Note: the PDK is modified. The flow below ran on ASAP7 with modified .lib files, in which the cells' delays, pin capacitances and power were randomly rescaled. The results are therefore not those of the original ASAP7. The other PDK files (.lef, .gds, wire RC) are unchanged.

$ cat config.mk
export PLATFORM = asap7
export DESIGN_NAME = decode_queue_flat
export DESIGN_NICKNAME = d
export VERILOG_FILES = /design/src/rtl/decode_queue_pkg.sv /design/src/rtl/decode_queue_if.sv /design/src/rtl/decode_queue_rv_decode_logic.sv /design/src/rtl/decode_queue.sv /design/src/flat_wrapper.sv
export SDC_FILE = /design/constraint.sdc
export NUM_CORES = 1
export LEC_CHECK = 0
export ABC_AREA = 1
export BUFFER_PORTS_ARGS = -buffer_cell BUFx2_ASAP7_75t_R
export CAP_MARGIN = 40
export CELL_PAD_IN_SITES_DETAIL_PLACEMENT = 2
export CELL_PAD_IN_SITES_GLOBAL_PLACEMENT = 2
export CORE_MARGIN = 1.5
export CORE_UTILIZATION = 30
export CORNER = TC
export DETAILED_ROUTE_END_ITERATION = 8
export HOLD_SLACK_MARGIN = 5.0
export PLACE_DENSITY = 0.69
export SLEW_MARGIN = 20
export SYNTH_ARGS = -nofsm -noshare
export SYNTH_HDL_FRONTEND = slang
export SYNTH_HIERARCHICAL = 1
export SYNTH_MINIMUM_KEEP_SIZE = 0
export SYNTH_SLANG_ARGS = --single-unit
export TC_NLDM_LIB_FILES = /design/modified/asap7sc7p5t_AO_RVT_TT_nldm_211120.lib /design/modified/asap7sc7p5t_INVBUF_RVT_TT_nldm_220122.lib /design/modified/asap7sc7p5t_OA_RVT_TT_nldm_211120.lib /design/modified/asap7sc7p5t_SIMPLE_RVT_TT_nldm_211120.lib /design/modified/asap7sc7p5t_SEQ_RVT_TT_nldm_220123.lib
$ cat constraint.sdc
# times in ps, capacitances in fF
create_clock -name clk -period 610 [get_ports clk]
set_input_delay 61 -clock clk [delete_from_list [all_inputs] [get_ports clk]]
set_output_delay 61 -clock clk [all_outputs]
set_load 5 [all_outputs]
$ cat src/rtl/decode_queue_pkg.sv
// Shared decode encodings: immediate formats, ALU operation codes, store widths
// and the decoded control bundle carried through the queue.
package decode_queue_pkg;

   localparam int imm_control_width   = 3;
   localparam int ALU_control_width   = 5;
   localparam int store_control_width = 2;

   typedef enum logic [imm_control_width-1:0] {
      i_type_imm, s_type_imm, b_type_imm, j_type_imm, u_type_imm
   } imm_e;

   typedef enum logic [ALU_control_width-1:0] {
      add_ALU, sub_ALU, xor_ALU, or_ALU, and_ALU, sll_ALU, srl_ALU, sra_ALU,
      slt_ALU, sltu_ALU, slli_ALU, srli_ALU, srai_ALU,
      lb_ALU, lh_ALU, lw_ALU, lbu_ALU, lhu_ALU,
      beq_ALU, bne_ALU, bge_ALU, bgeu_ALU,
      mul_ALU, mulh_ALU, mulhsu_ALU, mulhu_ALU, div_ALU, divu_ALU, rem_ALU, remu_ALU
   } alu_e;

   typedef enum logic [store_control_width-1:0] {sb, sh, sw} store_e;

   typedef struct packed {
      imm_e   imm;
      alu_e   alu;
      store_e store;
      logic   reg_write;
      logic   mem_read;
      logic   mem_write;
      logic   branch;
      logic   jump;
      logic   illegal;
   } ctrl_t;

   localparam int bundle_width = $bits(ctrl_t);

   localparam logic [6:0] op_reg    = 7'h33;
   localparam logic [6:0] op_imm    = 7'h13;
   localparam logic [6:0] op_load   = 7'h03;
   localparam logic [6:0] op_store  = 7'h23;
   localparam logic [6:0] op_branch = 7'h63;
   localparam logic [6:0] op_jal    = 7'h6f;
   localparam logic [6:0] op_jalr   = 7'h67;
   localparam logic [6:0] op_lui    = 7'h37;
   localparam logic [6:0] op_auipc  = 7'h17;

   localparam logic [6:0] f7_base   = 7'h00;
   localparam logic [6:0] f7_alt    = 7'h20;
   localparam logic [6:0] f7_muldiv = 7'h01;

   localparam ctrl_t ctrl_legal_base =
      '{i_type_imm, add_ALU, sw, 1'b0, 1'b0, 1'b0, 1'b0, 1'b0, 1'b0};
   localparam ctrl_t ctrl_illegal =
      '{i_type_imm, add_ALU, sw, 1'b0, 1'b0, 1'b0, 1'b0, 1'b0, 1'b1};

   function automatic alu_e reg_alu(input logic [2:0] funct3);
      case (funct3)
         3'd0:    return add_ALU;
         3'd1:    return sll_ALU;
         3'd2:    return slt_ALU;
         3'd3:    return sltu_ALU;
         3'd4:    return xor_ALU;
         3'd5:    return srl_ALU;
         3'd6:    return or_ALU;
         default: return and_ALU;
      endcase
   endfunction

   function automatic alu_e muldiv_alu(input logic [2:0] funct3);
      case (funct3)
         3'd0:    return mul_ALU;
         3'd1:    return mulh_ALU;
         3'd2:    return mulhsu_ALU;
         3'd3:    return mulhu_ALU;
         3'd4:    return div_ALU;
         3'd5:    return divu_ALU;
         3'd6:    return rem_ALU;
         default: return remu_ALU;
      endcase
   endfunction

endpackage

$ cat src/rtl/decode_queue_if.sv
// Fetch-side and execute-side handshake of the decode queue, plus flush.
interface decode_queue_if
   import decode_queue_pkg::*;
#(
   parameter int WORD_WIDTH = 32
);
   logic                           flush;
   logic                           in_valid;
   logic                           in_ready;
   logic [WORD_WIDTH-1:0]          in_instr;
   logic [WORD_WIDTH-1:0]          in_pc;
   logic                           out_valid;
   logic                           out_ready;
   logic [WORD_WIDTH-1:0]          out_pc;
   logic [WORD_WIDTH-1:0]          out_instr;
   logic [4:0]                     out_rd;
   logic [4:0]                     out_rs1;
   logic [4:0]                     out_rs2;
   logic [imm_control_width-1:0]   out_imm_control;
   logic [ALU_control_width-1:0]   out_ALU_control;
   logic [store_control_width-1:0] out_store_control;
   logic                           out_reg_write;
   logic                           out_mem_read;
   logic                           out_mem_write;
   logic                           out_branch;
   logic                           out_jump;
   logic                           out_illegal;

   modport master (
      output flush, in_valid, in_instr, in_pc, out_ready,
      input  in_ready, out_valid, out_pc, out_instr, out_rd, out_rs1, out_rs2,
             out_imm_control, out_ALU_control, out_store_control, out_reg_write,
             out_mem_read, out_mem_write, out_branch, out_jump, out_illegal
   );

   modport slave (
      input  flush, in_valid, in_instr, in_pc, out_ready,
      output in_ready, out_valid, out_pc, out_instr, out_rd, out_rs1, out_rs2,
             out_imm_control, out_ALU_control, out_store_control, out_reg_write,
             out_mem_read, out_mem_write, out_branch, out_jump, out_illegal
   );
endinterface

$ cat src/rtl/decode_queue_rv_decode_logic.sv
// Combinational RV32I (optionally M) decoder: instruction fields in, control bundle out.
module rv_decode_logic
   import decode_queue_pkg::*;
#(
   parameter int ENABLE_M = 0
) (
   input  logic [6:0] opcode,
   input  logic [2:0] funct3,
   input  logic [6:0] funct7,
   input  logic [4:0] rd,
   output ctrl_t      ctrl
);

   ctrl_t c;
   logic  legal;
   logic  wr;

   always_comb begin
      c     = ctrl_legal_base;
      legal = 1'b1;
      wr    = 1'b0;
      case (opcode)
         op_reg: begin
            wr = 1'b1;
            case (funct7)
               f7_base:   c.alu = reg_alu(funct3);
               f7_alt: begin
                  if (funct3 == 3'd0)      c.alu = sub_ALU;
                  else if (funct3 == 3'd5) c.alu = sra_ALU;
                  else                     legal = 1'b0;
               end
               f7_muldiv: begin
                  if (ENABLE_M != 0) c.alu = muldiv_alu(funct3);
                  else               legal = 1'b0;
               end
               default:   legal = 1'b0;
            endcase
         end
         op_imm: begin
            wr = 1'b1;
            case (funct3)
               3'd1:    c.alu = slli_ALU;
               3'd5: begin
                  if (funct7 == f7_alt) c.alu = srai_ALU;
                  else                  c.alu = srli_ALU;
               end
               default: c.alu = reg_alu(funct3);
            endcase
            // shift-amount forms only accept the two defined funct7 patterns
            if ((funct3 == 3'd1 || funct3 == 3'd5) && funct7 != f7_base && funct7 != f7_alt)
               legal = 1'b0;
         end
         op_load: begin
            wr         = 1'b1;
            c.mem_read = 1'b1;
            case (funct3)
               3'd0:    c.alu = lb_ALU;
               3'd1:    c.alu = lh_ALU;
               3'd2:    c.alu = lw_ALU;
               3'd4:    c.alu = lbu_ALU;
               3'd5:    c.alu = lhu_ALU;
               default: legal = 1'b0;
            endcase
         end
         op_store: begin
            c.imm       = s_type_imm;
            c.mem_write = 1'b1;
            case (funct3)
               3'd0:    c.store = sb;
               3'd1:    c.store = sh;
               3'd2:    c.store = sw;
               default: legal = 1'b0;
            endcase
         end
         op_branch: begin
            c.imm    = b_type_imm;
            c.branch = 1'b1;
            case (funct3)
               3'd0:    c.alu = beq_ALU;
               3'd1:    c.alu = bne_ALU;
               3'd4:    c.alu = slt_ALU;
               3'd5:    c.alu = bge_ALU;
               3'd6:    c.alu = sltu_ALU;
               3'd7:    c.alu = bgeu_ALU;
               default: legal = 1'b0;
            endcase
         end
         op_jal: begin
            c.imm  = j_type_imm;
            c.jump = 1'b1;
            wr     = 1'b1;
         end
         op_jalr: begin
            c.jump = 1'b1;
            wr     = 1'b1;
            if (funct3 != 3'd0) legal = 1'b0;
         end
         op_lui: begin
            c.imm = u_type_imm;
            c.alu = lw_ALU;
            wr    = 1'b1;
         end
         op_auipc: begin
            c.imm = u_type_imm;
            wr    = 1'b1;
         end
         default: legal = 1'b0;
      endcase

      ctrl           = c;
      ctrl.reg_write = wr && (rd != 5'd0);
      if (!legal) ctrl = ctrl_illegal;
   end

endmodule

$ cat src/rtl/decode_queue.sv
// Registered decode stage: decodes on push and holds bundles in a DEPTH-entry FIFO
// so fetch and execute run decoupled; flush drops everything queued.
module decode_queue
   import decode_queue_pkg::*;
#(
   parameter int WORD_WIDTH = 32,
   parameter int DEPTH      = 2,
   parameter int ENABLE_M   = 0
) (
   input logic           clk,
   input logic           rst,
   decode_queue_if.slave bus
);

   localparam int PTR_W = (DEPTH > 1) ? $clog2(DEPTH) : 1;
   localparam int CNT_W = $clog2(DEPTH + 1);

   logic [WORD_WIDTH-1:0] pc_q    [DEPTH];
   logic [WORD_WIDTH-1:0] instr_q [DEPTH];
   ctrl_t                 ctrl_q  [DEPTH];
   logic [PTR_W-1:0]      wr_ptr;
   logic [PTR_W-1:0]      rd_ptr;
   logic [CNT_W-1:0]      count;
   ctrl_t                 dec;
   ctrl_t                 head_ctrl;
   logic [WORD_WIDTH-1:0] head_instr;
   logic                  push;
   logic                  pop;

   rv_decode_logic #(.ENABLE_M(ENABLE_M)) u_decode (
      .opcode (bus.in_instr[6:0]),
      .funct3 (bus.in_instr[14:12]),
      .funct7 (bus.in_instr[31:25]),
      .rd     (bus.in_instr[11:7]),
      .ctrl   (dec)
   );

   function automatic logic [PTR_W-1:0] next_ptr(input logic [PTR_W-1:0] p);
      return (p == PTR_W'(DEPTH - 1)) ? '0 : p + 1'b1;
   endfunction

   // ready depends only on occupancy, never on out_ready
   assign bus.in_ready  = !rst && (count < CNT_W'(DEPTH));
   assign bus.out_valid = (count != '0);
   assign push          = bus.in_valid && bus.in_ready && !bus.flush;
   assign pop           = bus.out_valid && bus.out_ready;

   always_ff @(posedge clk) begin
      if (rst) begin
         count  <= '0;
         wr_ptr <= '0;
         rd_ptr <= '0;
         for (int i = 0; i < DEPTH; i++) begin
            pc_q[i]    <= '0;
            instr_q[i] <= '0;
            ctrl_q[i]  <= '0;
         end
      end else if (bus.flush) begin
         count  <= '0;
         wr_ptr <= '0;
         rd_ptr <= '0;
      end else begin
         if (push) begin
            pc_q[wr_ptr]    <= bus.in_pc;
            instr_q[wr_ptr] <= bus.in_instr;
            ctrl_q[wr_ptr]  <= dec;
            wr_ptr          <= next_ptr(wr_ptr);
         end
         if (pop) rd_ptr <= next_ptr(rd_ptr);
         case ({push, pop})
            2'b10:   count <= count + 1'b1;
            2'b01:   count <= count - 1'b1;
            default: count <= count;
         endcase
      end
   end

   assign head_ctrl             = ctrl_q[rd_ptr];
   assign head_instr            = instr_q[rd_ptr];
   assign bus.out_pc            = pc_q[rd_ptr];
   assign bus.out_instr         = head_instr;
   assign bus.out_rd            = head_instr[11:7];
   assign bus.out_rs1           = head_instr[19:15];
   assign bus.out_rs2           = head_instr[24:20];
   assign bus.out_imm_control   = head_ctrl.imm;
   assign bus.out_ALU_control   = head_ctrl.alu;
   assign bus.out_store_control = head_ctrl.store;
   assign bus.out_reg_write     = head_ctrl.reg_write;
   assign bus.out_mem_read      = head_ctrl.mem_read;
   assign bus.out_mem_write     = head_ctrl.mem_write;
   assign bus.out_branch        = head_ctrl.branch;
   assign bus.out_jump          = head_ctrl.jump;
   assign bus.out_illegal       = head_ctrl.illegal;

endmodule

$ cat src/flat_wrapper.sv
// flat-port wrapper written by rule: the top's interface ports become plain ports
module decode_queue_flat import decode_queue_pkg::*;
#(
   parameter int WORD_WIDTH = 32,
   parameter int DEPTH      = 2,
   parameter int ENABLE_M   = 0
)
  (clk, rst, bus_flush, bus_in_valid, bus_in_instr, bus_in_pc, bus_out_ready, bus_in_ready, bus_out_valid, bus_out_pc, bus_out_instr, bus_out_rd, bus_out_rs1, bus_out_rs2, bus_out_imm_control, bus_out_ALU_control, bus_out_store_control, bus_out_reg_write, bus_out_mem_read, bus_out_mem_write, bus_out_branch, bus_out_jump, bus_out_illegal);
  decode_queue_if #(.WORD_WIDTH(WORD_WIDTH)) bus_i ();
  input logic clk;
  input logic rst;
  input wire logic [$bits(bus_i.flush)-1:0] bus_flush;
  input wire logic [$bits(bus_i.in_valid)-1:0] bus_in_valid;
  input wire logic [$bits(bus_i.in_instr)-1:0] bus_in_instr;
  input wire logic [$bits(bus_i.in_pc)-1:0] bus_in_pc;
  input wire logic [$bits(bus_i.out_ready)-1:0] bus_out_ready;
  output wire logic [$bits(bus_i.in_ready)-1:0] bus_in_ready;
  output wire logic [$bits(bus_i.out_valid)-1:0] bus_out_valid;
  output wire logic [$bits(bus_i.out_pc)-1:0] bus_out_pc;
  output wire logic [$bits(bus_i.out_instr)-1:0] bus_out_instr;
  output wire logic [$bits(bus_i.out_rd)-1:0] bus_out_rd;
  output wire logic [$bits(bus_i.out_rs1)-1:0] bus_out_rs1;
  output wire logic [$bits(bus_i.out_rs2)-1:0] bus_out_rs2;
  output wire logic [$bits(bus_i.out_imm_control)-1:0] bus_out_imm_control;
  output wire logic [$bits(bus_i.out_ALU_control)-1:0] bus_out_ALU_control;
  output wire logic [$bits(bus_i.out_store_control)-1:0] bus_out_store_control;
  output wire logic [$bits(bus_i.out_reg_write)-1:0] bus_out_reg_write;
  output wire logic [$bits(bus_i.out_mem_read)-1:0] bus_out_mem_read;
  output wire logic [$bits(bus_i.out_mem_write)-1:0] bus_out_mem_write;
  output wire logic [$bits(bus_i.out_branch)-1:0] bus_out_branch;
  output wire logic [$bits(bus_i.out_jump)-1:0] bus_out_jump;
  output wire logic [$bits(bus_i.out_illegal)-1:0] bus_out_illegal;
  assign bus_i.flush = bus_flush;
  assign bus_i.in_valid = bus_in_valid;
  assign bus_i.in_instr = bus_in_instr;
  assign bus_i.in_pc = bus_in_pc;
  assign bus_i.out_ready = bus_out_ready;
  assign bus_in_ready = bus_i.in_ready;
  assign bus_out_valid = bus_i.out_valid;
  assign bus_out_pc = bus_i.out_pc;
  assign bus_out_instr = bus_i.out_instr;
  assign bus_out_rd = bus_i.out_rd;
  assign bus_out_rs1 = bus_i.out_rs1;
  assign bus_out_rs2 = bus_i.out_rs2;
  assign bus_out_imm_control = bus_i.out_imm_control;
  assign bus_out_ALU_control = bus_i.out_ALU_control;
  assign bus_out_store_control = bus_i.out_store_control;
  assign bus_out_reg_write = bus_i.out_reg_write;
  assign bus_out_mem_read = bus_i.out_mem_read;
  assign bus_out_mem_write = bus_i.out_mem_write;
  assign bus_out_branch = bus_i.out_branch;
  assign bus_out_jump = bus_i.out_jump;
  assign bus_out_illegal = bus_i.out_illegal;
  decode_queue #(.WORD_WIDTH(WORD_WIDTH), .DEPTH(DEPTH), .ENABLE_M(ENABLE_M)) u_core (.clk(clk), .rst(rst), .bus(bus_i));
endmodule
$ cat asap7_excerpts/config.mk
# Excerpt of asap7/config.mk
# A value set with ?= is a default, which the design's own settings replace.
export DONT_USE_CELLS          = *x1p*_ASAP7* *xp*_ASAP7*
export DONT_USE_CELLS          += SDF* ICG*
export MIN_ROUTING_LAYER       ?= M2
export MIN_CLK_ROUTING_LAYER   ?= M4
export MAX_ROUTING_LAYER       ?= M7
$ cat asap7_excerpts/tech.lef
# Excerpt of asap7/lef/asap7_tech_1x_201209.lef
LAYER M1
  TYPE ROUTING ;
  DIRECTION VERTICAL ;
  PITCH 0.036 ;
  WIDTH 0.018 ;
END M1
LAYER M2
  TYPE ROUTING ;
  DIRECTION HORIZONTAL ;
  WIDTH 0.018 ;
  PITCH 0.045 0.036 ;
END M2
LAYER M3
  TYPE ROUTING ;
  DIRECTION VERTICAL ;
  PITCH 0.036 ;
  WIDTH 0.018 ;
END M3
LAYER M4
  TYPE ROUTING ;
  DIRECTION HORIZONTAL ;
  PITCH 0.048 ;
  WIDTH 0.024 ;
END M4
LAYER M5
  TYPE ROUTING ;
  DIRECTION VERTICAL ;
  PITCH 0.048 ;
  WIDTH 0.024 ;
END M5
LAYER M6
  TYPE ROUTING ;
  DIRECTION HORIZONTAL ;
  PITCH 0.064 ;
  WIDTH 0.032 ;
END M6
LAYER M7
  TYPE ROUTING ;
  DIRECTION VERTICAL ;
  PITCH 0.064 ;
  WIDTH 0.032 ;
  TYPE ROUTING ;
  DIRECTION VERTICAL ;
END M7
# Excerpt of asap7/lef/asap7sc7p5t_28_R_1x_220121a.lef
SITE asap7sc7p5t
  CLASS CORE ;
  SIZE 0.054 BY 0.270 ;
END asap7sc7p5t
$ cat asap7_excerpts/setRC.tcl
# Excerpt of asap7/setRC.tcl
# kohm/um and fF/um, for estimates until the routed wires are extracted.
set_layer_rc -layer M2 -resistance 4.62311E-02 -capacitance 1.84542E-01
set_layer_rc -layer M3 -resistance 3.63251E-02 -capacitance 1.53955E-01
set_layer_rc -layer M4 -resistance 2.03083E-02 -capacitance 1.89434E-01
set_layer_rc -layer M5 -resistance 1.93005E-02 -capacitance 1.71593E-01
set_layer_rc -layer M6 -resistance 1.18619E-02 -capacitance 1.76146E-01
set_layer_rc -layer M7 -resistance 1.25311E-02 -capacitance 1.47030E-01
set_wire_rc -signal -resistance 3.23151E-02 -capacitance 1.73323E-01
set_wire_rc -clock -resistance 5.13971E-02 -capacitance 1.44549E-01
$ cat asap7_excerpts/modified/cells.lib
/* Modified .lib (not the original ASAP7 values) */
/* Excerpt of the modified library that the flow read. It holds, for a selection of cell families,
   the type with the most instances after synthesis (run 1). It also covers part of the worst setup
   path after layout (run 1). Delay tables are given for some arcs of that path, cut to the rows and
   columns near its slews and loads. Where several tables fit an arc's edges, the slowest sets its
   delay; tables that set no delay on this path are left out. Further tables are examples, with
   their first few index points only. All files have the units and conditions of the first. Other
   cells, attributes and tables are omitted. */
/* /design/modified/asap7sc7p5t_AO_RVT_TT_nldm_211120.lib (modified) */
library (asap7sc7p5t_AO_RVT_TT_nldm_211120) {
  delay_model : table_lookup;
  capacitive_load_unit (1,ff);
  leakage_power_unit : "1pW";
  time_unit : "1ps";
  voltage_unit : "1V";
  nom_voltage : 0.7;
  lu_table_template (delay_template_7x7_x1) {
    variable_1 : input_net_transition;
    variable_2 : total_output_net_capacitance;
  }
  power_lut_template (power_template_7x7_x1) {
    variable_1 : input_transition_time;
    variable_2 : total_output_net_capacitance;
  }
  cell (AOI21x1_ASAP7_75t_R) {
    area : 0.11664;
    leakage_power () {
      value : 88.8713;
    }
    pin (Y) {
      direction : output;
      function : "(!A1 * !B) + (!A2 * !B)";
      timing () {
        related_pin : "B";
        timing_sense : negative_unate;
        timing_type : combinational;
        when : "(A1 * !A2)";
        cell_rise (delay_template_7x7_x1) {
          index_1 ("5, 10, 20");
          index_2 ("0.72, 1.44");
          values ( \
            "14.181, 18.1742", \
            "16.2207, 20.2863", \
            "20.5352, 24.7339" \
          );
        }
      }
      internal_power () {
        related_pin : "B";
        when : "(!A1 * !A2)";
        rise_power (power_template_7x7_x1) {
          index_1 ("5, 10, 20");
          index_2 ("0.36, 0.72");
          values ( \
            "0.367803, 0.373526", \
            "0.359472, 0.36659", \
            "0.359092, 0.359004" \
          );
        }
      }
    }
    pin (A1) {
      direction : input;
      capacitance : 0.767639;
      rise_capacitance : 0.758193;
      fall_capacitance : 0.767639;
    }
    pin (A2) {
      direction : input;
      capacitance : 0.664669;
      rise_capacitance : 0.664669;
      fall_capacitance : 0.664101;
    }
    pin (B) {
      direction : input;
      capacitance : 0.782715;
      rise_capacitance : 0.782715;
      fall_capacitance : 0.781356;
    }
  }
}
/* /design/modified/asap7sc7p5t_INVBUF_RVT_TT_nldm_220122.lib (modified) */
library (asap7sc7p5t_INVBUF_RVT_TT_nldm_211120) {
  lu_table_template (delay_template_7x7_x1) {
    variable_1 : input_net_transition;
    variable_2 : total_output_net_capacitance;
  }
  cell (BUFx2_ASAP7_75t_R) {
    area : 0.0729;
    leakage_power () {
      value : 106.412;
    }
    pin (Y) {
      direction : output;
      function : "A";
      timing () {
        related_pin : "A";
        timing_sense : positive_unate;
        timing_type : combinational;
        cell_rise (delay_template_7x7_x1) {
          index_1 ("20, 40, 80, 160");
          index_2 ("2.88, 5.76");
          values ( \
            "28.8319, 35.6347", \
            "35.0752, 41.9489", \
            "43.4914, 50.4149", \
            "54.7709, 61.8077" \
          );
        }
      }
    }
    pin (A) {
      direction : input;
      capacitance : 0.373995;
      rise_capacitance : 0.373995;
      fall_capacitance : 0.373961;
    }
  }
  cell (BUFx6f_ASAP7_75t_R) {
    area : 0.1458;
    pin (Y) {
      direction : output;
      function : "A";
      timing () {
        related_pin : "A";
        timing_sense : positive_unate;
        timing_type : combinational;
        cell_fall (delay_template_7x7_x1) {
          index_1 ("40, 80, 160");
          index_2 ("23.04, 46.08, 92.16");
          values ( \
            "45.4955, 59.9467, 88.6456", \
            "55.4946, 70.0418, 98.6367", \
            "69.3217, 83.9537, 112.566" \
          );
        }
      }
    }
    pin (A) {
      direction : input;
      capacitance : 0.842009;
      rise_capacitance : 0.841183;
      fall_capacitance : 0.842009;
    }
  }
  cell (INVx1_ASAP7_75t_R) {
    area : 0.04374;
    leakage_power () {
      value : 49.624;
    }
    pin (Y) {
      direction : output;
      function : "!A";
      timing () {
        related_pin : "A";
        timing_sense : negative_unate;
        timing_type : combinational;
        cell_rise (delay_template_7x7_x1) {
          index_1 ("5, 10, 20");
          index_2 ("0.72, 1.44, 2.88");
          values ( \
            "5.59479, 7.97141, 12.6162", \
            "7.04648, 9.40888, 14.0234", \
            "9.39049, 12.3676, 17.1433" \
          );
        }
      }
    }
    pin (A) {
      direction : input;
      capacitance : 0.489743;
      rise_capacitance : 0.489743;
      fall_capacitance : 0.489521;
    }
  }
}
/* /design/modified/asap7sc7p5t_OA_RVT_TT_nldm_211120.lib (modified) */
library (asap7sc7p5t_OA_RVT_TT_nldm_211120) {
  lu_table_template (delay_template_7x7_x1) {
    variable_1 : input_net_transition;
    variable_2 : total_output_net_capacitance;
  }
  power_lut_template (power_template_7x7_x1) {
    variable_1 : input_transition_time;
    variable_2 : total_output_net_capacitance;
  }
  cell (OAI22x1_ASAP7_75t_R) {
    area : 0.1458;
    leakage_power () {
      value : 218.171;
    }
    pin (Y) {
      direction : output;
      function : "(!A1 * !A2) + (!B1 * !B2)";
      timing () {
        related_pin : "A1";
        timing_sense : negative_unate;
        timing_type : combinational;
        cell_rise (delay_template_7x7_x1) {
          index_1 ("5, 10, 20");
          index_2 ("0.72, 1.44");
          values ( \
            "8.67224, 11.1549", \
            "9.71846, 12.2085", \
            "11.6362, 14.3537" \
          );
        }
      }
      internal_power () {
        related_pin : "B2";
        when : "(!A1 * A2 * !B1)";
        rise_power (power_template_7x7_x1) {
          index_1 ("5, 10, 20");
          index_2 ("0.72, 1.44, 2.88");
          values ( \
            "0.769589, 0.771269, 0.774391", \
            "0.757406, 0.7577, 0.766095", \
            "0.747143, 0.751199, 0.756423" \
          );
        }
      }
    }
    pin (A1) {
      direction : input;
      capacitance : 0.770594;
      rise_capacitance : 0.759038;
      fall_capacitance : 0.770594;
    }
    pin (A2) {
      direction : input;
      capacitance : 0.869904;
      rise_capacitance : 0.869904;
      fall_capacitance : 0.868529;
    }
    pin (B1) {
      direction : input;
      capacitance : 0.704699;
      rise_capacitance : 0.70349;
      fall_capacitance : 0.704699;
    }
    pin (B2) {
      direction : input;
      capacitance : 0.807689;
      rise_capacitance : 0.807689;
      fall_capacitance : 0.796536;
    }
  }
}
/* /design/modified/asap7sc7p5t_SIMPLE_RVT_TT_nldm_211120.lib (modified) */
library (asap7sc7p5t_SIMPLE_RVT_TT_nldm_211120) {
  lu_table_template (delay_template_7x7_x1) {
    variable_1 : input_net_transition;
    variable_2 : total_output_net_capacitance;
  }
  cell (AND2x2_ASAP7_75t_R) {
    area : 0.08748;
    leakage_power () {
      value : 110.842;
    }
    pin (Y) {
      direction : output;
      function : "(A * B)";
      timing () {
        related_pin : "B";
        timing_sense : positive_unate;
        timing_type : combinational;
        cell_fall (delay_template_7x7_x1) {
          index_1 ("80, 160");
          index_2 ("1.44, 2.88");
          values ( \
            "35.1398, 38.1386", \
            "46.38, 49.7328" \
          );
        }
      }
    }
    pin (A) {
      direction : input;
      capacitance : 0.328662;
      rise_capacitance : 0.328662;
      fall_capacitance : 0.31967;
    }
    pin (B) {
      direction : input;
      capacitance : 0.357899;
      rise_capacitance : 0.357697;
      fall_capacitance : 0.357899;
    }
  }
  cell (NAND2x1_ASAP7_75t_R) {
    area : 0.08748;
    leakage_power () {
      value : 70.2513;
    }
    pin (Y) {
      direction : output;
      function : "(!A) + (!B)";
      timing () {
        related_pin : "A";
        timing_sense : negative_unate;
        timing_type : combinational;
        cell_rise (delay_template_7x7_x1) {
          index_1 ("5, 10");
          index_2 ("0.72, 1.44");
          values ( \
            "9.23562, 11.8738", \
            "10.7623, 13.4871" \
          );
        }
      }
    }
    pin (A) {
      direction : input;
      capacitance : 0.930772;
      rise_capacitance : 0.930772;
      fall_capacitance : 0.896733;
    }
    pin (B) {
      direction : input;
      capacitance : 0.930911;
      rise_capacitance : 0.929512;
      fall_capacitance : 0.930911;
    }
  }
  cell (NOR2x2_ASAP7_75t_R) {
    area : 0.1458;
    leakage_power () {
      value : 159.202;
    }
    pin (Y) {
      direction : output;
      function : "(!A * !B)";
      timing () {
        related_pin : "A";
        timing_sense : negative_unate;
        timing_type : combinational;
        cell_rise (delay_template_7x7_x1) {
          index_1 ("5, 10");
          index_2 ("1.44, 2.88");
          values ( \
            "14.5141, 18.9656", \
            "16.8351, 21.3154" \
          );
        }
      }
    }
    pin (A) {
      direction : input;
      capacitance : 1.75702;
      rise_capacitance : 1.695;
      fall_capacitance : 1.75702;
    }
    pin (B) {
      direction : input;
      capacitance : 1.86626;
      rise_capacitance : 1.86626;
      fall_capacitance : 1.8596;
    }
  }
  cell (OR3x1_ASAP7_75t_R) {
    area : 0.08748;
    leakage_power () {
      value : 101.75;
    }
    pin (Y) {
      direction : output;
      function : "(A) + (B) + (C)";
      timing () {
        related_pin : "A";
        timing_sense : positive_unate;
        timing_type : combinational;
        cell_rise (delay_template_7x7_x1) {
          index_1 ("5, 10");
          index_2 ("0.72, 1.44, 2.88");
          values ( \
            "18.2274, 22.42, 30.3876", \
            "20.5231, 24.7078, 32.6879" \
          );
        }
      }
    }
    pin (A) {
      direction : input;
      capacitance : 0.526443;
      rise_capacitance : 0.526443;
      fall_capacitance : 0.524577;
    }
    pin (B) {
      direction : input;
      capacitance : 0.492225;
      rise_capacitance : 0.482151;
      fall_capacitance : 0.492225;
    }
    pin (C) {
      direction : input;
      capacitance : 0.49248;
      rise_capacitance : 0.481466;
      fall_capacitance : 0.49248;
    }
  }
}
/* /design/modified/asap7sc7p5t_SEQ_RVT_TT_nldm_220123.lib (modified) */
library (asap7sc7p5t_SEQ_RVT_TT_nldm_220123) {
  lu_table_template (delay_template_7x7) {
    variable_1 : input_net_transition;
    variable_2 : total_output_net_capacitance;
  }
  power_lut_template (passive_power_template_7x1) {
    variable_1 : input_transition_time;
  }
  cell (DFFHQNx1_ASAP7_75t_R) {
    area : 0.2916;
    leakage_power () {
      value : 346.903;
    }
    pin (QN) {
      direction : output;
      function : "IQN";
    }
    pin (CLK) {
      direction : input;
      capacitance : 0.484231;
      rise_capacitance : 0.483956;
      fall_capacitance : 0.484231;
      internal_power () {
        when : "(!D * !QN)";
        fall_power (passive_power_template_7x1) {
          index_1 ("5, 10");
          values ( \
            "0.625482, 0.621741" \
          );
        }
      }
    }
    pin (D) {
      direction : input;
      capacitance : 0.569998;
      rise_capacitance : 0.569998;
      fall_capacitance : 0.56682;
    }
    ff (IQN,IQNN) {
      clocked_on : "CLK";
      next_state : "!D";
    }
  }
  cell (DFFHQNx2_ASAP7_75t_R) {
    area : 0.30618;
    pin (QN) {
      direction : output;
      function : "IQN";
      timing () {
        related_pin : "CLK";
        timing_sense : non_unate;
        timing_type : rising_edge;
        cell_fall (delay_template_7x7) {
          index_1 ("5, 10, 20");
          index_2 ("5.76, 11.52, 23.04");
          values ( \
            "72.3888, 86.116, 108.148", \
            "74.138, 87.8668, 109.908", \
            "77.445, 91.1746, 113.219" \
          );
        }
      }
    }
    pin (CLK) {
      direction : input;
      capacitance : 0.484356;
      rise_capacitance : 0.484356;
      fall_capacitance : 0.484006;
    }
    pin (D) {
      direction : input;
      capacitance : 0.57021;
      rise_capacitance : 0.57021;
      fall_capacitance : 0.566991;
    }
    ff (IQN,IQNN) {
      clocked_on : "CLK";
      next_state : "!D";
    }
  }
}
The following results are with the modified .lib, not the original.
Word-level counts from Yosys, hierarchy flattened
Memory sizes are Yosys's and may differ from the RTL's. A register that Yosys moved wholly into a read port is not among the register bits. Cells that the tools add are included. Widths: inputs -> output; s select.

Output and inout port bits: 97. Logic and storage cells: 111. Register bits after elaboration: 4. Memories kept: 3. Bits in writable memories: 160.

Memory list: u_core.instr_q (words 2, width 32, rd ports 1, clocked after memory_dff 1, write ports 2, line decode_queue.sv:19) `logic [WORD_WIDTH-1:0] instr_q [DEPTH];`; u_core.pc_q (words 2, width 32, rd ports 1, clocked after memory_dff 1, write ports 2, line decode_queue.sv:18) `logic [WORD_WIDTH-1:0] pc_q [DEPTH];`; u_core.ctrl_q (words 2, width 16, rd ports 1, clocked after memory_dff 1, write ports 2, line decode_queue.sv:20) `ctrl_t ctrl_q [DEPTH];`.

Order comparisons: 1. Reduce and logical (&&, ||, !) cells: 28. $add $sub $neg: 4. Eq/ne operators: 20. Mux-type cells: 52.

Operators by type and width (count): $mux 32 (2); $reduce_or 32->1 (2); $pmux 5 s5 (2); $mux 1 (32); $mux 16 (2); $pmux 5 s6 (1); $eq 7x6->1 const B (4); $pmux 4 s7 (1); $eq 7x7->1 const B (3); $pmux 4 s5 (1); $pmux 4 s2 (2); $reduce_or 16->1 (1); $eq 7x5->1 const B (2); $eq 3x3->1 const B (4); $pmux 3 s4 (1); $mux 3 (3); $pmux 2 s2 (2); $eq 7x2->1 const B (1); $logic_and 1x1->1 (7); $logic_not 7->1 (1); $ne 7x6->1 const B (1); $pmux 1 s7 (1); $reduce_bool 7->1 (1); $reduce_or 7->1 (1); other kinds (20) (27).

Logic depth before layout (Yosys ltp)
Gate-level depths: netlist (run 1).

Word-level depth: 10. Depth in mapped cells: 15.

Hierarchy
Netlist (run 1), hierarchy kept.

By module, submodules not included: decode_queue (cells an instance 675, instances 1, area each 103.008 um^2); rv_decode_logic (cells an instance 174, instances 1, area each 16.023 um^2).

Worst setup path after synthesis (run 1)
OpenSTA, ideal clock, no wires.

Path type: register to output. Start: register (tool-made name). End: output bus_out_rd[0]. Cell stages (with the launch flop): 6. Arrival: 220.4 ps. Path slack: 328.6 ps. Cells stage by stage: DFFHQNx1 > BUFx2 > INVx1 > BUFx2 > AOI21x1 > BUFx2.

RTL lines: to (decl) (line flat_wrapper.sv:21) `output wire logic [$bits(bus_i.out_rd)-1:0] bus_out_rd;`.

Cells and area after synthesis (run 1), for the excerpt's cell types
Cells by type: OAI22x1 (count 167, total area 24.349 um^2); DFFHQNx1 (count 165, total area 48.114 um^2); INVx1 (count 144, total area 6.299 um^2); AND2x2 (count 88, total area 7.698 um^2); AOI21x1 (count 80, total area 9.331 um^2); BUFx2 (count 49, total area 3.572 um^2); NAND2x1 (count 46, total area 4.024 um^2); BUFx6f (count 5, total area 0.729 um^2); OR3x1 (count 4, total area 0.350 um^2); NOR2x2 (count 1, total area 0.146 um^2); types not in the excerpt (15) (count 100, total area 14.420 um^2); total (count 849, total area 119.031 um^2).

Cell delays on the worst setup path of the routed design (run 1)
Extracted parasitics: loads include the wires, and delays are computed at the effective capacitance, not at the whole load.

Path type: register to output. Clock arrival at the launching flip-flop: 88.8 ps.

Arcs: DFFHQNx2 (pins CLK to QN, transitions rise to fall, input wire delay 0.0 ps, slew at the input 18.6 ps, fanout 29, load 16.86 fF, cell delay 95.5 ps, arrival at the output 184.3 ps); BUFx6f (pins A to Y, transitions fall to fall, input wire delay 10.9 ps, slew at the input 92.3 ps, fanout 53, load 33.68 fF, cell delay 50.1 ps, arrival at the output 245.3 ps); AND2x2 (pins B to Y, transitions fall to fall, input wire delay 36.8 ps, slew at the input 123.4 ps, fanout 1, load 0.86 fF, cell delay 40.0 ps, arrival at the output 322.0 ps); AOI21x1 (pins B to Y, transitions fall to rise, input wire delay 0.1 ps, slew at the input 10.8 ps, fanout 2, load 1.12 fF, cell delay 18.8 ps, arrival at the output 340.9 ps); BUFx2 (pins A to Y, transitions rise to rise, input wire delay 0.1 ps, slew at the input 40.3 ps, fanout 1, load 5.45 fF, cell delay 40.9 ps, arrival at the output 381.9 ps).

Arrival: 382.6 ps. Data required time: 549.0 ps. Path slack: 166.4 ps.

The following results are with the modified .lib, not the original.
==> out/summary.txt, run 1 <==
final net count - 1156
first-pass GRT wire length - 4620 um
Adder-Cell Fraction of Synth Area - 0%
Net Sw Frac - 24.3%
Clock Power Share - 41.0%
Worst Slack Setup Final - 166 ps
CORE AREA - 392 um2
Reg2Reg Launch Point - u_core/count[1]$_SDFFE_PP0P_
Seq cells post-synth - 165
fmax - 2.25 GHz
Worst path max stage delay - 96 ps
largest net degree at the start of global routing - 82
cts bufs inserted - 17
syn nets - 918
WS Path Type - flop to primary output
worst-path fanout max - 53
Max transition margin - 26.8%
vias in the first global route - 8394
clk sinks - 165
Mapped Area - 119 um2
setup TNS - 0 ps
CP max-delay cell - DFFHQNx2
num rows - 73
maximum vdd ir drop - 1910 uV
routed via count - 8067
Distinct cells, synth - 25
sequential share of power - 43.4%
Reg clk slew, reported paths - 20 ps
top cell type's share of synthesized area - 40.4%
Bufs on Longest Clock Path - 2
most frequent cell after synthesis - OAI22x1
H-Tree Depth - 4
input/output buffers - 165
RSZ-0062 raised after global routing - no
# Post-CTS Setup Buffers - 0
Synth-to-Final Area Change - 20.6%
synth cell count leaders - OAI22x1 (167), DFFHQNx1 (165), INVx1 (144), AND2x2 (88), AOI21x1 (80)
per-cell routed wire length - 2.37 um
drt pass-1 iters - 4
pre-CTS setup slack - 275 ps
Clk Latency, worst-skew pair - 89 ps
Ports - 166
Detail Placement HPWL - 2020 um
worst-margin pin slew - 234 ps
antenna cells - 0
simple-gate portion of the synthesized area - 15.0%
CP Launch Type - flop
worst path arrival time - 383 ps
Layout fillers - 2226
CP required - 549 ps
Global Route Usage Sum - 6.89%
Max Clock Skew - 5.26 ps
DRT Wirelength - 2960 um
asr flop ratio synth - 0%
final non-filler cell total - 1246
post-cts repair resize count - 0
XOR/XNOR Fraction of Synth Area - 0%
worst-path cell chain - BUFx6f, AND2x2, AOI21x1, BUFx2
DRC violations left - 0
Synth Warn # - 34
Slew Viols, Final - 0
Int Pwr - 0.000642 W
Compound-Gate Fraction of Synth Area - 31.0%
Hold Fails Final Rpt - 0
CTS tree - done
sequential area share after synthesis - 40.4%
Switch Pwr - 0.000206 W
1st-iter DRT viols - 66
main combinational cell family by area after synthesis - compound AO/OA/AOI/OAI gates
Worst Setup End Kind - primary output
pwr/cell area - 5900 mW/mm2
Mapped Avg Cell Area - 0.140 um2
Hold WC Path Type - input port to flop
Pleak - 136 nW
status - finished clean
Area contributors post-synth - DFFHQNx1 (40%), OAI22x1 (20%), AOI21x1 (7.8%)
fin crit share - 72.7%
Gate power share - 15.6%
main flop type after synthesis - DFFHQNx1
Max-Cap Viols - 0
FF-to-FF setup slack - 298 ps
worst min-delay path startpoint - bus_in_instr[28]
GPL Wtd Cong - 0.532
Via density - 6.47
die area - 525 um2
Post-DRT Antenna Nets - 0
Hold WS - 12.1 ps
crit path time final - 444 ps
Die Wd - 22.9 um
initial core utilization - 30.4%
Die Ht - 22.9 um
grt ovf - 0
setup violators final - 0
Placed Cells - 1098
layout cell share with drive strength beyond 1 - 40.5%
Synth area leader - DFFHQNx1
Syn Inst Count - 849
CTS root buffer - BUFx4
[critical path: cells and delay by family, from the launching register on]
kind            cells  cell delay [ps]
flops               1               96
simple gates        1               40
buf+inv             2               91
compound gates      1               19
[state kept, by name, summed over array words and instances (netlist names), named ones only]
name	cells
u_core/count	2
u_core/instr_q	64
u_core/rd_ptr	1
u_core/ctrl_q	32
u_core/wr_ptr	1
u_core/pc_q	64
[final timing paths]
check	end	cells past startpoint
worst max-delay path	bus_out_rs2[0]	4
worst min-delay path	u_core/instr_q[1][28]$_SDFFCE_PN0P_	4
worst max register to register	u_core/pc_q[0][8]$_SDFFCE_PN0P_	7
worst min register to register	u_core/ctrl_q[0][8]$_SDFFCE_PN0P_	1
[stage by stage]
stage	power (W)	instance area (um2)	utilization (%)
5_1_grt	0.000870	144	36.7
6_report	0.000847	144	36.7
2_1_floorplan	0.000479	119	-
3_5_place_dp	0.000498	128	32.7
4_1_cts	0.000852	143	36.4
3_3_place_gp	0.000497	128	32.7
[cells in the final DEF, fill, tap and decap left out]
| master | instances |
|---|---|
| AND2x2 | 88 |
| NAND2x2 | 7 |
| NAND2x1 | 46 |
| INVx5 | 1 |
| BUFx10 | 16 |
| OAI21x1 | 24 |
| INVx1 | 143 |
| INVx4 | 5 |
| AND3x4 | 1 |
| CKINVDCx9p33 | 1 |
| AND2x4 | 4 |
| DFFHQNx1 | 164 |
| CKINVDCx6p67 | 5 |
| BUFx6f | 9 |
| AO21x2 | 1 |
| OAI22x1 | 167 |
| BUFx2 | 281 |
| AND4x1 | 1 |
| OR2x2 | 1 |
| NOR2x2 | 1 |
| CKINVDCx5p33 | 3 |
| AO21x1 | 4 |
| INVx3 | 6 |
| DFFHQNx2 | 1 |
| NAND3x2 | 2 |
| OR3x1 | 4 |
| AOI21x1 | 80 |
| CKINVDCx8 | 1 |
| NAND3x1 | 16 |
| INVx2 | 11 |
| BUFx4 | 1 |
| AND3x1 | 5 |
[layer usage]
metal	wire length [um]	vias to the layer above	GRT usage [%]
M1	-	3273	-
M2	1370	4451	16.6
M3	1310	256	12.6
M4	184	85	2.64
M5	88	2	1.92
M6	0	0	0
M7	0	-	0
[final cells by class]
cell class | count | area, um2 | area share (%)
multi-input cells | 452 | 54.7 | 38.1
clock inverters | 15 | 3.88 | 2.70
clock buffers | 17 | 3.37 | 2.35
repair buffers | 290 | 21.8 | 15.2
flip-flops and latches | 165 | 48.1 | 33.5
inverters | 161 | 7.44 | 5.18
well taps | 146 | 4.26 | 2.96
[power groups by stage]
stage	logic (W)	registers (W)	clock network (W)
final	0.000132	0.000368	0.000347
after global routing	0.000138	0.000368	0.000364
after CTS	0.000131	0.000368	0.000353
after detailed placement	0.000116	0.000382	0
after global placement	0.000115	0.000382	0
after floorplan	0.0000977	0.000381	0
[cells by family after synthesis]
group                  count (synthesis)
AOI/OAI and AO/OA                    276
buffers and inverters                232
DFF                                  165
and+or+nand+nor                      176
[repair_timing]
action,CTS,global route
hold buffers,103,13
endpoints found under the hold margin,128,25
endpoints found under the setup margin,0,0
Power figures use the tool's default switching activity.
==> run 2: changes to the inputs <==
--- a/config.mk
+++ b/config.mk
@@ -5,7 +5,7 @@
 export SDC_FILE = /design/constraint.sdc
 export NUM_CORES = 1
 export LEC_CHECK = 0
-export ABC_AREA = 1
+export ABC_AREA = 0
 export BUFFER_PORTS_ARGS = -buffer_cell BUFx2_ASAP7_75t_R
 export CAP_MARGIN = 40
 export CELL_PAD_IN_SITES_DETAIL_PLACEMENT = 2
@@ -15,7 +15,7 @@
 export CORNER = TC
 export DETAILED_ROUTE_END_ITERATION = 8
 export HOLD_SLACK_MARGIN = 5.0
-export PLACE_DENSITY = 0.69
+export PLACE_DENSITY = 0.74
 export SLEW_MARGIN = 20
 export SYNTH_ARGS = -nofsm -noshare
 export SYNTH_HDL_FRONTEND = slang
==> constraint.sdc (replaced) <==
# times in ps, capacitances in fF
create_clock -name clk -period 360 [get_ports clk]
set_input_delay 36 -clock clk [delete_from_list [all_inputs] [get_ports clk]]
set_output_delay 36 -clock clk [all_outputs]
set_load 5 [all_outputs]
The following results are with the modified .lib, not the original.
==> run 2 against run 1 <==
Net effect:
- flip-flop and latch count is the same
- setup slack lost 150 ps
- total power grew 99%
- synthesized cell count grew 65%
- register-to-register slack lost 210 ps
- via count grew 33%
- cell count grew 19%
- utilization shrank 5.3 points
- wire length grew 32%
- global-route usage grew 0.24 points
- sequential share of layout area shrank 3.3 points
- critical path depth is the same
- critical path type unchanged
- largest power group is now clock
==> out/summary.txt, run 2 <==
crit path time final - 342 ps
Synth Warn # - 34
Top Registers - u_core/instr_q: 64 flops, u_core/pc_q: 64 flops, u_core/ctrl_q: 32 flops
first-pass GRT wire length - 5970 um
worst-margin pin slew - 178 ps
synth cell count leaders - BUFx2 (288), OA21x2 (169), NOR2x1 (167), DFFHQNx1 (165), INVx1 (95)
Die Wd - 25.7 um
Max transition margin - 44.3%
fin crit share - 95.1%
cts bufs inserted - 17
Pleak - 167 nW
initial core utilization - 30.5%
Gate power share - 17.0%
Area contributors post-synth - DFFHQNx1 (31%), BUFx2 (14%), OA21x2 (11%)
Bufs on Longest Clock Path - 2
1st-iter DRT viols - 120
maximum vdd ir drop - 4650 uV
Slew Viols, Final - 0
asr flop ratio synth - 0%
Hold WC Path Type - input port to flop
Net Sw Frac - 22.5%
DR WL M4 - 229 um
DRC violations left - 0
RSZ-0062 raised after global routing - no
post-place instance area - 147 um2
Mapped Area - 155 um2
Distinct cells, synth - 35
worst path arrival time - 306 ps
Syn Inst Count - 1399
CTS root buffer - BUFx8
Post-DRT Antenna Nets - 0
critical path buffer and inverter count - 2
main flop type after synthesis - DFFHQNx1
DRT Wirelength - 3900 um
CP Launch Type - flop
Hold Fails Final Rpt - 0
grt ovf - 0
DRT M2 WL - 1620 um
syn nets - 1468
CTS tree - done
largest net degree at the start of global routing - 84
worst-path fanout max - 43
CP max-delay cell - DFFHQNx3
Max-Cap Viols - 0
H-Tree Depth - 4
worst-path cell chain - BUFx10, NAND2x1, OA21x2, BUFx2
sequential area share after synthesis - 31.1%
Synth area leader - DFFHQNx1
Clk Latency, worst-skew pair - 83 ps
Placed Cells - 1379
final net count - 1370
num rows - 83
Reg clk slew, reported paths - 15 ps
Synth-to-Final Area Change - 2.99%
routed via count - 10.7k
Global Route Usage Sum - 7.13%
commonest non-fill, non-tap cell in the layout - BUFx2
input/output buffers - 165
pwr/cell area - 10600 mW/mm2
Ports - 166
Die Ht - 25.7 um
setup violators final - 0
setup TNS - 0 ps
Max Clock Skew - 6.11 ps
CORE AREA - 508 um2
Switch Pwr - 0.000379 W
Clock Power Share - 45.0%
Via density - 7.23
per-cell routed wire length - 2.64 um
CP required - 324 ps
CP delay by family, top - flip-flops
die area - 661 um2
M3 wire length - 1900 um
Mapped Avg Cell Area - 0.111 um2
Hold WS - 12.5 ps
final instance area - 159 um2
antenna cells - 0
fmax - 2.92 GHz
final non-filler cell total - 1480
GPL Wtd Cong - 0.526
drt pass-1 iters - 4
Int Pwr - 0.00131 W
sequential share of power - 38.0%
WS Path Type - flop to primary output
layout cell share with drive strength beyond 1 - 38.0%
Detail Placement HPWL - 2460 um
pre-CTS setup slack - -2.95 ps
Worst Slack Setup Final - 17.6 ps
Worst path max stage delay - 87 ps
clk sinks - 165
most frequent cell after synthesis - BUFx2
vias in the first global route - 10.7k
top cell type's share of synthesized area - 31.1%
commonest cells after routing, fill and taps aside - BUFx2 (231), OA21x2 (169), NOR2x1 (167)
status - finished clean
Seq cells post-synth - 165
Worst Setup End Kind - primary output
-- run 2: changes by cell type after synthesis, moves of 41 or more --
cell,before,now
NOR2x1,0,167
BUFx3,0,83
AND4x1,1,86
OR4x1,0,83
NAND2x1,46,87
BUFx2,49,288
AOI21x1,80,3
AND2x2,88,16
OAI22x1,167,0
AO21x1,4,93
INVx1,144,95
OA21x2,0,169
-- run 2: worst register-to-register path: cells and delay by family (launching register included) --
family          cells  stage delay, ps
flops               1              72
simple gates        1             136
compound gates      1              19
buf+inv             1              40
-- run 2: timing repair --
item	4_1_cts	5_1_grt
endpoints found under the setup margin	65	0
resized for setup	1	0
endpoints found under the hold margin	115	0
hold buffers	67	0
setup buffers	2	0
-- run 2: layer usage --
metal | part of all wire, % | vias to the layer above | track usage (%)
M7 | 0 | - | 0
M6 | 0 | 0 | 0
M5 | 3.8 | 0 | 2.36
M4 | 5.9 | 140 | 2.42
M3 | 49 | 399 | 14.7
M2 | 42 | 5946 | 15.2
M1 | - | 4215 | -
-- run 2: worst paths after layout --
check                                             end  cells past startpoint  slack (ps)                  startpoint
setup reg to reg  u_core/instr_q[1][17]$_SDFFCE_PN0P_                      3          89  u_core/wr_ptr$_SDFFE_PP0P_
hold / removal    u_core/instr_q[0][15]$_SDFFCE_PN0P_                      4          13            bus_in_instr[15]
hold reg to reg                                  flop                      2          69  u_core/rd_ptr$_SDFFE_PP0P_
setup / recovery                       bus_out_rs1[4]                      4          18                        flop
-- run 2: stage by stage --
step | power (W) | util, %
after detailed placement | 0.000930 | 28.8
after global placement | 0.000929 | 28.8
after CTS | 0.00170 | 31.4
final | 0.00168 | 31.4
after floorplan | 0.000923 | -
after global routing | 0.00172 | 31.4
-- run 2: cell type report --
class	count	area (um2)
Fill cell	2844	349
Inverter	96	4.21
Sequential cell	165	48.2
Timing Repair Buffer	265	21.9
Multi-Input combinational cell	756	72.7
Clock inverter	15	2.35
Clock buffer	17	5.31
Tap cell	166	4.84
-- run 2: cells by family after synthesis --
logic type	after synthesis	synth area share, %
fa+ha+maj	1	0.0847
flops	165	31.1
simple gates	473	28.6
compound gates	280	18.1
buf+inv	478	21.9
xor+xnor	2	0.207
-- run 2: power groups by stage --
stage | logic (W) | clock network [W] | registers (W)
6_report | 0.000286 | 0.000757 | 0.000641
5_1_grt | 0.000298 | 0.000786 | 0.000641
4_1_cts | 0.000289 | 0.000769 | 0.000641
3_5_place_dp | 0.000271 | 0 | 0.000659
3_3_place_gp | 0.000270 | 0 | 0.000659
2_1_floorplan | 0.000266 | 0 | 0.000657
==> run 3: changes to the inputs <==
--- a/config.mk
+++ b/config.mk
@@ -8,14 +8,12 @@
 export ABC_AREA = 0
 export BUFFER_PORTS_ARGS = -buffer_cell BUFx2_ASAP7_75t_R
 export CAP_MARGIN = 40
-export CELL_PAD_IN_SITES_DETAIL_PLACEMENT = 2
-export CELL_PAD_IN_SITES_GLOBAL_PLACEMENT = 2
 export CORE_MARGIN = 1.5
-export CORE_UTILIZATION = 30
+export CORE_UTILIZATION = 45
 export CORNER = TC
 export DETAILED_ROUTE_END_ITERATION = 8
 export HOLD_SLACK_MARGIN = 5.0
-export PLACE_DENSITY = 0.74
+export PLACE_DENSITY = 0.7
 export SLEW_MARGIN = 20
 export SYNTH_ARGS = -nofsm -noshare
 export SYNTH_HDL_FRONTEND = slang
The following results are with the modified .lib, not the original.
==> run 3 against run 2 <==
Net effect:
- flip-flop and latch count stayed put
- clock power shrank 30%
- critical path type unchanged
- sequential share of layout area grew 0.32 points
- non-clock buffer count increased by 37
- critical path depth is the same
- hold slack worse by 2.4 ps
- clock skew decreased by 1.8 ps
- setup slack worse by 13 ps
- combinational power is 2% higher
- first-iteration DRC count rose by 80%
- maximum frequency down 3.7%
- global-route usage is 1.3 points higher
==> out/summary.txt, run 3 (synthesized netlist as in run 2, its figures left out) <==
status - finished clean
antenna cells - 0
per-cell routed wire length - 2.20 um
worst-margin pin slew - 196 ps
pwr/cell area - 9230 mW/mm2
Reg clk slew, reported paths - 19 ps
die area - 464 um2
clk sinks - 165
Max Clock Skew - 4.28 ps
Hold Buf Count CTS - 102
RSZ-0062 raised after global routing - no
setup violators final - 0
Ports - 166
Detail Placement HPWL - 2050 um
CTS root buffer - BUFx4
Die Ht - 21.5 um
drt pass-1 iters - 4
1st-iter DRT viols - 216
Layout Utilization - 46.4%
Die Wd - 21.5 um
Top Registers - u_core/instr_q: 64 flops, u_core/pc_q: 64 flops, u_core/ctrl_q: 32 flops
Worst Setup End Kind - primary output
Global Route Usage Sum - 8.39%
CP Launch Type - flop
pre-CTS setup slack - 1.74 ps
maximum vdd ir drop - 3430 uV
Slew Viols, Final - 0
num rows - 68
post-cts repair resize count - 0
vias in the first global route - 9756
layout cell share with drive strength beyond 1 - 39.7%
Synth-to-Final Area Change - 1.91%
WS Path Type - flop to primary output
grt ovf - 0
Pleak - 164 nW
CP required - 324 ps
CTS tree - done
Bufs on Longest Clock Path - 2
cts bufs inserted - 17
Hold WC Path Type - input port to flop
Max-Cap Viols - 0
GPL Wtd Cong - 0.550
commonest non-fill, non-tap cell in the layout - BUFx2
largest net degree at the start of global routing - 104
worst path arrival time - 320 ps
Placed Cells - 1346
CORE AREA - 340 um2
Post-DRT Antenna Nets - 0
crit path time final - 356 ps
Worst Slack Setup Final - 4.35 ps
Hold WS - 10.1 ps
DRT Wirelength - 3260 um
setup TNS - 0 ps
final non-filler cell total - 1485
routed via count - 10.6k
commonest cells after routing, fill and taps aside - BUFx2 (273), OA21x2 (169), NOR2x1 (167)
Via density - 7.15
fmax - 2.81 GHz
DRC violations left - 0
fin crit share - 98.8%
Clk Latency, worst-skew pair - 87 ps
# Post-CTS Setup Buffers - 0
final net count - 1407
first-pass GRT wire length - 5040 um
Max transition margin - 38.7%
initial core utilization - 45.5%
worst-path fanout max - 58
H-Tree Depth - 4
Hold Fails Final Rpt - 0
input/output buffers - 165
==> run 3: cell types whose count changed in the layout (fill, tap and decap cells not counted), sizes merged <==
cell,before,now
BUF,282,319
INV,106,108
CKINVDC,5,1
==> run 3: cell type report <==
type / count / area (um2)
fillers: 1703 / 182
multi-input cells: 756 / 72.7
flip-flops and latches: 165 / 48.2
repair buffers: 302 / 24.1
inverters: 96 / 4.21
well taps: 136 / 3.97
clock buffers: 17 / 3.37
clock inverters: 13 / 1.21
==> run 3: power by group <==
group,internal [W],switching [W]
clock,0.000325,0.000203
sequential,0.000623,0.0000144
combinational,0.000168,0.000124
==> run 3: final timing paths <==
| check | from | endpoint | slack (ps) | cells past startpoint |
|---|---|---|---|---|
| worst max-delay path | flop | bus_out_pc[17] | 4 | 4 |
| worst min register to register | u_core/rd_ptr$_SDFFE_PP0P_ | flop | 69 | 2 |
| worst min-delay path | bus_in_instr[26] | u_core/instr_q[0][26]$_SDFFCE_PN0P_ | 10 | 4 |
| worst max register to register | u_core/wr_ptr$_SDFFE_PP0P_ | u_core/instr_q[1][0]$_SDFFCE_PN0P_ | 73 | 3 |
==> run 3: through the flow <==
step / cell area [um2] / power (W)
after global routing: 158 / 0.00149
after floorplan: 155 / 0.000923
after CTS: 157 / 0.00146
after global placement: 145 / 0.000922
after detailed placement: 145 / 0.000923
final: 158 / 0.00146
==> run 3: metal layers <==
metal / vias up / routed length, um / share of wire (%) / GRT usage [%]
M6: 0 / 0 / 0 / 0
M1: 4287 / - / - / -
M3: 593 / 1570 / 48 / 17.1
M2: 5647 / 1270 / 39 / 18.5
M4: 92 / 316 / 9.7 / 3.13
M5: 0 / 104 / 3.2 / 2.09
M7: - / 0 / 0 / 0
==> run 3: worst max-delay path, stage by stage (launching register included) <==
cell,delay (ps)
DFFHQNx3,75
BUFx6f,39
NAND2x1,25
OA21x2,21
BUFx2,31
